## config.mk

```make
export PLATFORM = asap7
export DESIGN_NAME = eta_poly_to_modq
export DESIGN_NICKNAME = d
export VERILOG_FILES = /design/src/rtl/dilithium_pkg.sv /design/src/rtl/eta_coeff_map.sv /design/src/rtl/eta_poly_to_modq.sv
export SDC_FILE = /design/constraint.sdc
export NUM_CORES = 2
export LEC_CHECK = 0
export BUFFER_PORTS_ARGS = -buffer_cell BUFx3_ASAP7_75t_R
export CORE_MARGIN = 1
export CORE_UTILIZATION = 60
export CORNER = TC
export CTS_CLUSTER_DIAMETER = 25
export DETAILED_ROUTE_END_ITERATION = 8
export MAX_ROUTING_LAYER = M5
export PLACE_DENSITY_LB_ADDON = 0.25
export SETUP_SLACK_MARGIN = 30.0
export SYNTH_ARGS = -nofsm -noshare
export SYNTH_HDL_FRONTEND = slang
export SYNTH_SLANG_ARGS = --single-unit
```

## constraint.sdc

```tcl
# times in ps, capacitances in fF
create_clock -name clk -period 6010 [get_ports clk]
set_input_delay 901.5 -clock clk [delete_from_list [all_inputs] [get_ports clk]]
set_output_delay 901.5 -clock clk [all_outputs]
set_load 2 [all_outputs]
```

## src/rtl/dilithium_pkg.sv

```systemverilog
// Shared constants, types and helpers for the Dilithium datapath blocks.
//   N, LOGN, ETA, Q, QW : polynomial and modulus geometry
//   coeff_t             : one canonical mod-q coefficient
//   state_e             : streaming FSM states
//   brv()               : bit reversal of a coefficient index over LOGN bits
package dilithium_pkg;

  localparam int unsigned N    = 256;
  localparam int unsigned LOGN = $clog2(N);
  localparam int unsigned ETA  = 2;
  localparam int unsigned Q    = 8380417;
  localparam int unsigned QW   = 23;

  typedef logic [QW-1:0] coeff_t;

  typedef enum logic [1:0] {
    StIdle,
    StStream,
    StDone
  } state_e;

  function automatic logic [LOGN-1:0] brv(input logic [LOGN-1:0] idx);
    logic [LOGN-1:0] r;
    for (int i = 0; i < LOGN; i++) begin
      r[i] = idx[LOGN-1-i];
    end
    return r;
  endfunction

endpackage

```

## src/rtl/eta_coeff_map.sv

```systemverilog
// Combinational single-lane mapper from a packed small field (holding ETA - c)
// to the canonical mod-q coefficient c.
//   field   in  packed field value
//   coeff   out c when c >= 0, else Q + c; 0 for an illegal field
//   illegal out field exceeds 2*ETA
module eta_coeff_map
  import dilithium_pkg::*;
#(
  parameter int unsigned COEFF_WIDTH = 3
) (
  input  logic [COEFF_WIDTH-1:0] field,
  output coeff_t                 coeff,
  output logic                   illegal
);

  localparam logic [COEFF_WIDTH-1:0] FMax     = COEFF_WIDTH'(2 * ETA);
  localparam logic [COEFF_WIDTH-1:0] FEta     = COEFF_WIDTH'(ETA);
  localparam coeff_t                 EtaQ     = QW'(ETA);
  localparam coeff_t                 QPlusEta = QW'(Q + ETA);

  always_comb begin
    illegal = 1'b0;
    coeff   = '0;
    if (field > FMax) begin
      illegal = 1'b1;
    end else if (field <= FEta) begin
      coeff = EtaQ - QW'(field);
    end else begin
      // Negative c wraps to Q + c = Q + ETA - field
      coeff = QPlusEta - QW'(field);
    end
  end

endmodule

```

## src/rtl/eta_poly_to_modq.sv

```systemverilog
// Streams one packed small-coefficient polynomial out as canonical mod-q
// coefficients, LANES per beat, with valid/ready backpressure.
//   clk, rst   clock, asynchronous active-high reset
//   start      one-cycle request; captures poly_pack when idle
//   poly_pack  packed fields, field i at [i*COEFF_WIDTH +: COEFF_WIDTH]
//   busy       high while streaming
//   out_valid / out_ready / out_data / out_index / out_last : output beat
//   done       one-cycle pulse after the final handshake
//   err        sticky illegal-field flag, cleared by the next accepted start
// Build option: define NTT_BITREV_EN to emit coefficients in bit-reversed
// order (out_index stays sequential).
module eta_poly_to_modq
  import dilithium_pkg::*;
#(
  parameter int unsigned COEFF_WIDTH = 3,
  parameter int unsigned LANES       = 4
) (
  input  logic                     clk,
  input  logic                     rst,
  input  logic                     start,
  input  logic [COEFF_WIDTH*N-1:0] poly_pack,
  output logic                     busy,
  output logic                     out_valid,
  input  logic                     out_ready,
  output logic [LANES*QW-1:0]      out_data,
  output logic [LOGN-1:0]          out_index,
  output logic                     out_last,
  output logic                     done,
  output logic                     err
);

  localparam int unsigned Beats = N / LANES;
  localparam int unsigned KW    = $clog2(Beats);
  localparam int unsigned LW    = $clog2(LANES);

  state_e                   state_q, state_d;
  logic [KW-1:0]            k_q, k_d;
  logic [LANES*QW-1:0]      data_q, data_d;
  logic                     err_q, err_d;
  logic [COEFF_WIDTH*N-1:0] poly_q;

  logic                     idle, hs, last_beat, any_illegal;
  logic [COEFF_WIDTH*N-1:0] src;
  logic [KW-1:0]            beat_sel;
  logic [LANES*QW-1:0]      next_data;
  logic [LANES-1:0]         lane_illegal;

  assign idle      = (state_q == StIdle);
  assign hs        = out_valid & out_ready;
  assign last_beat = (k_q == KW'(Beats - 1));

  // The first beat is built straight from poly_pack so it can be registered
  // in the same edge that loads the shadow copy.
  assign src      = idle ? poly_pack : poly_q;
  assign beat_sel = idle ? '0 : k_q + KW'(1);

  for (genvar j = 0; j < LANES; j++) begin : g_lane
    logic [LOGN-1:0]        seq_idx;
    logic [LOGN-1:0]        idx;
    logic [COEFF_WIDTH-1:0] field;
    coeff_t                 coeff;

    assign seq_idx = (LOGN'(beat_sel) << LW) | LOGN'(j);
`ifdef NTT_BITREV_EN
    assign idx = brv(seq_idx);
`else
    assign idx = seq_idx;
`endif
    assign field = src[idx*COEFF_WIDTH +: COEFF_WIDTH];

    eta_coeff_map #(
      .COEFF_WIDTH(COEFF_WIDTH)
    ) u_map (
      .field  (field),
      .coeff  (coeff),
      .illegal(lane_illegal[j])
    );

    assign next_data[j*QW +: QW] = coeff;
  end

  assign any_illegal = |lane_illegal;

  always_comb begin
    state_d = state_q;
    k_d     = k_q;
    data_d  = data_q;
    err_d   = err_q;
    unique case (state_q)
      StIdle: begin
        if (start) begin
          state_d = StStream;
          k_d     = '0;
          data_d  = next_data;
          err_d   = any_illegal;
        end
      end
      StStream: begin
        if (hs) begin
          // Wraps to zero after the final beat
          k_d = k_q + KW'(1);
          if (last_beat) begin
            state_d = StDone;
          end else begin
            data_d = next_data;
            err_d  = err_q | any_illegal;
          end
        end
      end
      StDone:  state_d = StIdle;
      default: state_d = StIdle;
    endcase
  end

  always_ff @(posedge clk or posedge rst) begin
    if (rst) begin
      state_q <= StIdle;
      k_q     <= '0;
      data_q  <= '0;
      err_q   <= 1'b0;
      poly_q  <= '0;
    end else begin
      state_q <= state_d;
      k_q     <= k_d;
      data_q  <= data_d;
      err_q   <= err_d;
      if (idle && start) begin
        poly_q <= poly_pack;
      end
    end
  end

  assign busy      = (state_q == StStream);
  assign out_valid = (state_q == StStream);
  assign done      = (state_q == StDone);
  assign out_data  = data_q;
  assign out_index = LOGN'(k_q) << LW;
  assign out_last  = out_valid & last_beat;
  assign err       = err_q;

endmodule

```

# Yosys cells after proc, flatten, opt, wreduce, memory -nomap -nowiden
# Index checks and enable logic that the tools add are counted.
totals:
  ff_bits: 869
  latch_bits: 0
  ram_bits: 0
  romBits: 0
  inputBits: 772
  word_cells: 76
  memories: 0
classes:
  add_sub_neg: 9
  mul: 4
  div_mod_pow: 0
  magnitude_cmp: 8
  n_eq_ne: 7
  shift: 4
  mux: 29
  bitwise_logic: 3
  reduce_logical: 7
ops:
  columns: ["operator", "n"]
  rows:
  - ["768-bit by 11-bit indexed part select with 3-bit output", 4]
  - ["768-bit 2-to-1 mux", 1]
  - ["92-bit 2-to-1 mux", 3]
  - ["23-bit 2-to-1 mux", 8]
  - ["92-bit one-hot mux with 2 select lines", 1]
  - ["14-bit by 4-bit subtractor with 15-bit output (first input constant)", 4]
  - ["8-bit by 2-bit multiplier with 10-bit output (second input constant)", 2]
  - ["6-bit 2-to-1 mux", 3]
  - ["2-bit by 3-bit subtractor with 4-bit output (first input constant)", 4]
  - ["3-bit > comparator (second input constant)", 4]
  - ["3-bit by 2-bit less-or-equal comparator with 1-bit output (second input constant)", 4]
  - ["6-bit one-hot mux with 2 select lines", 1]
  - ["7-bit by 2-bit multiplier with 9-bit output (second input constant)", 1]
  - ["6-bit by 2-bit multiplier with 8-bit output (second input constant)", 1]
  - ["1-bit 2-to-1 mux", 7]
  - ["6-bit by 1-bit adder with 6-bit output (second input constant)", 1]
  - ["6-bit == test (second input constant)", 1]
  - ["2-bit 2-to-1 mux", 3]
  - ["3-bit AND reduction", 2]
  - ["2-bit by 1-bit != test with 1-bit output (second input constant)", 2]
  - ["2-bit != test (second input constant)", 2]
  - ["2-bit one-hot mux with 2 select lines", 1]
  - ["4-bit AND reduction", 1]
  - ["4-bit OR reduction", 1]
  - ["other kinds (8)", 9]

# Logic depth before layout (Yosys ltp)
depth:
  ltp_word: 11
  mapped_depth: 14
  depth_no_buf: 9

# Modules after synthesis
# A second synthesis with hierarchy kept.
hier_totals:
  cells_unflattened: 4781
  area_unflattened_um2: 689.095
by_module_without_submodules:
  columns: ["module", "instances", "cells_per_inst", "area_each_um2"]
  rows:
  - ["eta_poly_to_modq", 1, 4677, 680.055]
  - ["eta_coeff_map", 4, 26, 2.260]

# Least setup slack after synthesis
# OpenSTA, ideal clock, no wires.
synth_timing:
  path_type: "input port to flip-flop"
  startpoint: "in poly_pack[222]"
  endpoint: "reg data_q[68], in the netlist out_data[68]"
  arrival_ps: 1151.3
  required_ps: 5991.0
  path_slack_ps: 4839.7
  stages: 9
  cell_sequence: "AND3x1 AO31x2 OA33x2 OA211x2 OR4x1 OA22x2 NAND2x1 AND3x1 OA31x2"
synth_between:
  elab_chain_cells: 8
  word_cells_on_any_way: 12
  cone_classes: "add/sub (2); order compare (2); shift (1); mux (7)"
synth_lines:
  columns: ["item", "line", "text"]
  rows:
  - ["start: declaration", "eta_poly_to_modq.sv:21", "input logic [COEFF_WIDTH*N-1:0] poly_pack,"]
  - ["768-bit 2-to-1 mux *", "eta_poly_to_modq.sv:54", "assign src = idle ? poly_pack : poly_q;"]
  - ["768-bit by 11-bit indexed part select with 3-bit output *", "eta_poly_to_modq.sv:69", "assign field = src[idx*COEFF_WIDTH +: COEFF_WIDTH];"]
  - ["14-bit by 4-bit subtractor with 15-bit output, or another cell as far along", "eta_coeff_map.sv:30", "coeff = QPlusEta - QW'(field);"]
  - ["23-bit 2-to-1 mux", "eta_coeff_map.sv:26", "end else if (field <= FEta) begin"]
  - ["23-bit 2-to-1 mux *", "eta_coeff_map.sv:24", "if (field > FMax) begin"]
  - ["92-bit 2-to-1 mux", "eta_poly_to_modq.sv:102", "if (last_beat) begin"]
  - ["92-bit 2-to-1 mux", "eta_poly_to_modq.sv:99", "if (hs) begin"]
  - ["92-bit one-hot mux with 2 select lines *", "eta_poly_to_modq.sv:89", "unique case (state_q)"]
  - ["end signal: assignment", "eta_poly_to_modq.sv:125", "data_q <= data_d;"]
  - ["end: declaration", "eta_poly_to_modq.sv:38", "logic [LANES*QW-1:0] data_q, data_d;"]
# Every way passes the cells marked *; elsewhere a longest branch is shown, timed or not. The select of a mux whose other input is x is not followed.
# A chain may end at the register's enable or synchronous reset.

# Final worst setup path
layout_timing:
  startpoint: "in start"
  endpoint: "reg poly_q[71]"
layout_between:
  elab_chain_cells: 1
layout_lines:
  columns: ["item", "line", "text"]
  rows:
  - ["start: declaration", "eta_poly_to_modq.sv:20", "input logic start,"]
  - ["1-bit logical AND", "eta_poly_to_modq.sv:127", "if (idle && start) begin"]
  - ["end signal: assignment", "eta_poly_to_modq.sv:128", "poly_q <= poly_pack;"]
  - ["end: declaration", "eta_poly_to_modq.sv:40", "logic [COEFF_WIDTH*N-1:0] poly_q;"]
# No other way between the ends.

==> out/results.tsv <==
metric	value	unit
synth_ff_type	DFFASRHQNx1	
drt_iter0_markers	2149	
die_height	35.0	microns
fin_ws	4413	ps
setup_tns	0	ps
required	6088	ps
grt_usage	26.0	%
setup_viol	0	
nFillCells	5494	
grt_pass1_wl	29600	microns
rows	121	
cts_setup_buffers	0	
antenna_cells	0	
final_cell_mix	908 x BUFx3, 861 x OA21x2, 797 x DFFASRHQNx1, 797 x TIEHIx1, 703 x NAND2x1	
fin_skew	12.3	ps
ant_nets	0	
outcome	finished with violations	
start_util	60.8	%
synth_seq_area_share	46.2	%
yosys_warnings	1	
synth_cell_types	48	
slew_violations	231	
post_cts_resized	0	
hp-class	reg -> reg	
die-area	1230	sq um
areaGrowthSynthToFinish	16.9	%
layout_min_cycle_time	1597	ps
start_kind	primary input	
clock-sinks	797	
clkTransAtPathRegs	21	ps
dp_hpwl	14600	microns
grt_overflow	0	
htree_levels	2	
drive_above_1_share	39.4	%
register_area	302	sq um
grtUsagem4	7.06	%
multiInputGateArea	303	sq um
async_reset_ff_share	100	%
powerDensity	706	nW/um^2
p_leak	0.541	uW
grt_max_degree	179	
gp_congestion	0.705	
avgViaCountPerCell	8.61	
max_freq	0.626	GHz
avgSynthCellArea	0.143	sq um
ys_ff_latch	797	
worstSetupPathType	in -> reg	
cts_buffers	44	
path_max_fanout	133	
cts-hold-fix-buffers	0	
dr.pass1.iters	6	
routed_wl	21100	microns
max_slew_margin	-15.7	%
period_share	26.6	%
use_m3	38.7	%
power	540	uW
worst_pin_slew	370	ps
clock_latency	106	ps
top_level_ports	877	
hold_ws	57.4	ps
violations	slew limit	
grtUsagem2	46.3	%
cap_violations	0	
cts_tree	built	
grt_pass1_vias	45500	
ir_worst_vdd	0.000431	V
synthCells	4562	
die_x	35.0	microns
vias	53300	
worstPathArrival	1675	ps
avgRoutedWirePerCell	3.41	microns
hold_violations	0	
cts_buffer_depth	3	
dp_slack	4520	ps
end_kind	register	
nets	6623	
root_buffer	BUFx8	
core	1080	sq um
busiest_layer	M2	
drcViolationCount	0	
final_common_cell	BUFx3	
port_buffers	874	
rsz0062_at_grt	no	
syn-cell-area	654	sq um
-- synthesized netlist by cell type (all sizes together) (3+ instances only) --
| master | n | area (sq um) |
|---|---|---|
| OA31 | 13 | 2.84 |
| OR3 | 70 | 6.12 |
| NAND2 | 705 | 61.7 |
| AOI22 | 15 | 2.19 |
| OA33 | 8 | 1.17 |
| OA211 | 214 | 25.0 |
| OAI22 | 6 | 0.875 |
| OA21 | 861 | 87.9 |
| AND4 | 12 | 1.22 |
| AO32 | 24 | 2.80 |
| OA22 | 13 | 1.90 |
| AOI221 | 9 | 1.84 |
| AO221 | 126 | 18.4 |
| AOI211 | 15 | 2.62 |
| OAI21 | 42 | 4.90 |
| DFFASRHQN | 797 | 302 |
| XNOR2 | 9 | 1.47 |
| NOR2 | 65 | 5.69 |
| NOR3 | 7 | 1.12 |
| OR4 | 16 | 1.63 |
| AO33 | 7 | 1.02 |
| INV | 293 | 12.8 |
| AO211 | 8 | 1.87 |
| AND3 | 63 | 5.51 |
| OR5 | 3 | 0.350 |
| AND2 | 140 | 12.3 |
| OR2 | 18 | 1.57 |
| AO22 | 30 | 3.99 |
| BUF | 486 | 36.2 |
| AOI21 | 23 | 2.68 |
| AO21 | 446 | 39.0 |
| NAND3 | 3 | 0.481 |
| AO31 | 8 | 1.87 |
-- per-layer routing --
metal  wire, microns  vias to the layer above
M5              1240                        0
M1                 -                    17500
M4              4120                      826
M3              9760                     6261
M6                 0                        0
M2              5960                    28700
M7                 0                        -
-- state kept, by name, indices dropped and copies added (netlist names) --
name / count
poly_q: 768
out_data: 20
k_q: 6
state_q: 2
err: 1
-- power breakdown --
part / switching (uW) / leakage [uW] / internal, uW
clock network: 56.3 / 0.0286 / 63.5
logic: 125 / 0.363 / 118
registers: 13.7 / 0.150 / 163
-- area by class of cell --
| cell class | instances | share of cell area (%) |
|---|---|---|
| multi-input cells | 2984 | 39.6 |
| flip-flops and latches | 797 | 39.5 |
| repair buffers | 932 | 11.0 |
| tie cells | 799 | 4.57 |
| clock buffers | 73 | 2.39 |
| inverters | 293 | 1.69 |
| well taps | 303 | 1.16 |
| clock inverters | 6 | 0.0668 |
-- critical path, stage by stage --
cell     delay [ps]
BUFx6f           27
NAND2x2         147
BUFx6f           64
BUFx6f           98
BUFx10           77
OA21x2           53
-- worst paths after layout --
kind                       slack [ps]  cells past startpoint        start           to
max reg2reg                      5063                      8   state_q[1]   poly_q[95]
max in group asynchronous        4766                      5          rst  poly_q[407]
min                                57                      1  poly_q[341]  poly_q[341]
max                              4413                      6        start   poly_q[71]
min in group asynchronous         820                      2          rst  poly_q[291]
min reg2reg                        57                      1  poly_q[341]  poly_q[341]
-- through the flow --
stage	utilization, %	instance area, sq um	std cells
2_1_floorplan	-	689	5359
3_3_place_gp	69.2	744	6105
3_5_place_dp	69.2	744	6105
4_1_cts	70.9	763	6184
5_1_grt	71.0	764	6187
6_report	71.0	764	6187
-- kinds of logic after synthesis --
family                    share of synthesized area [%]
AOI/OAI and AO/OA                                  31.1
xor gates and xnor gates                          0.250
buffers and inverters                              7.49
DFF                                                46.2
other                                            0.0134
and+or+nand+nor                                    15.0
Power figures use the tool's default switching activity.
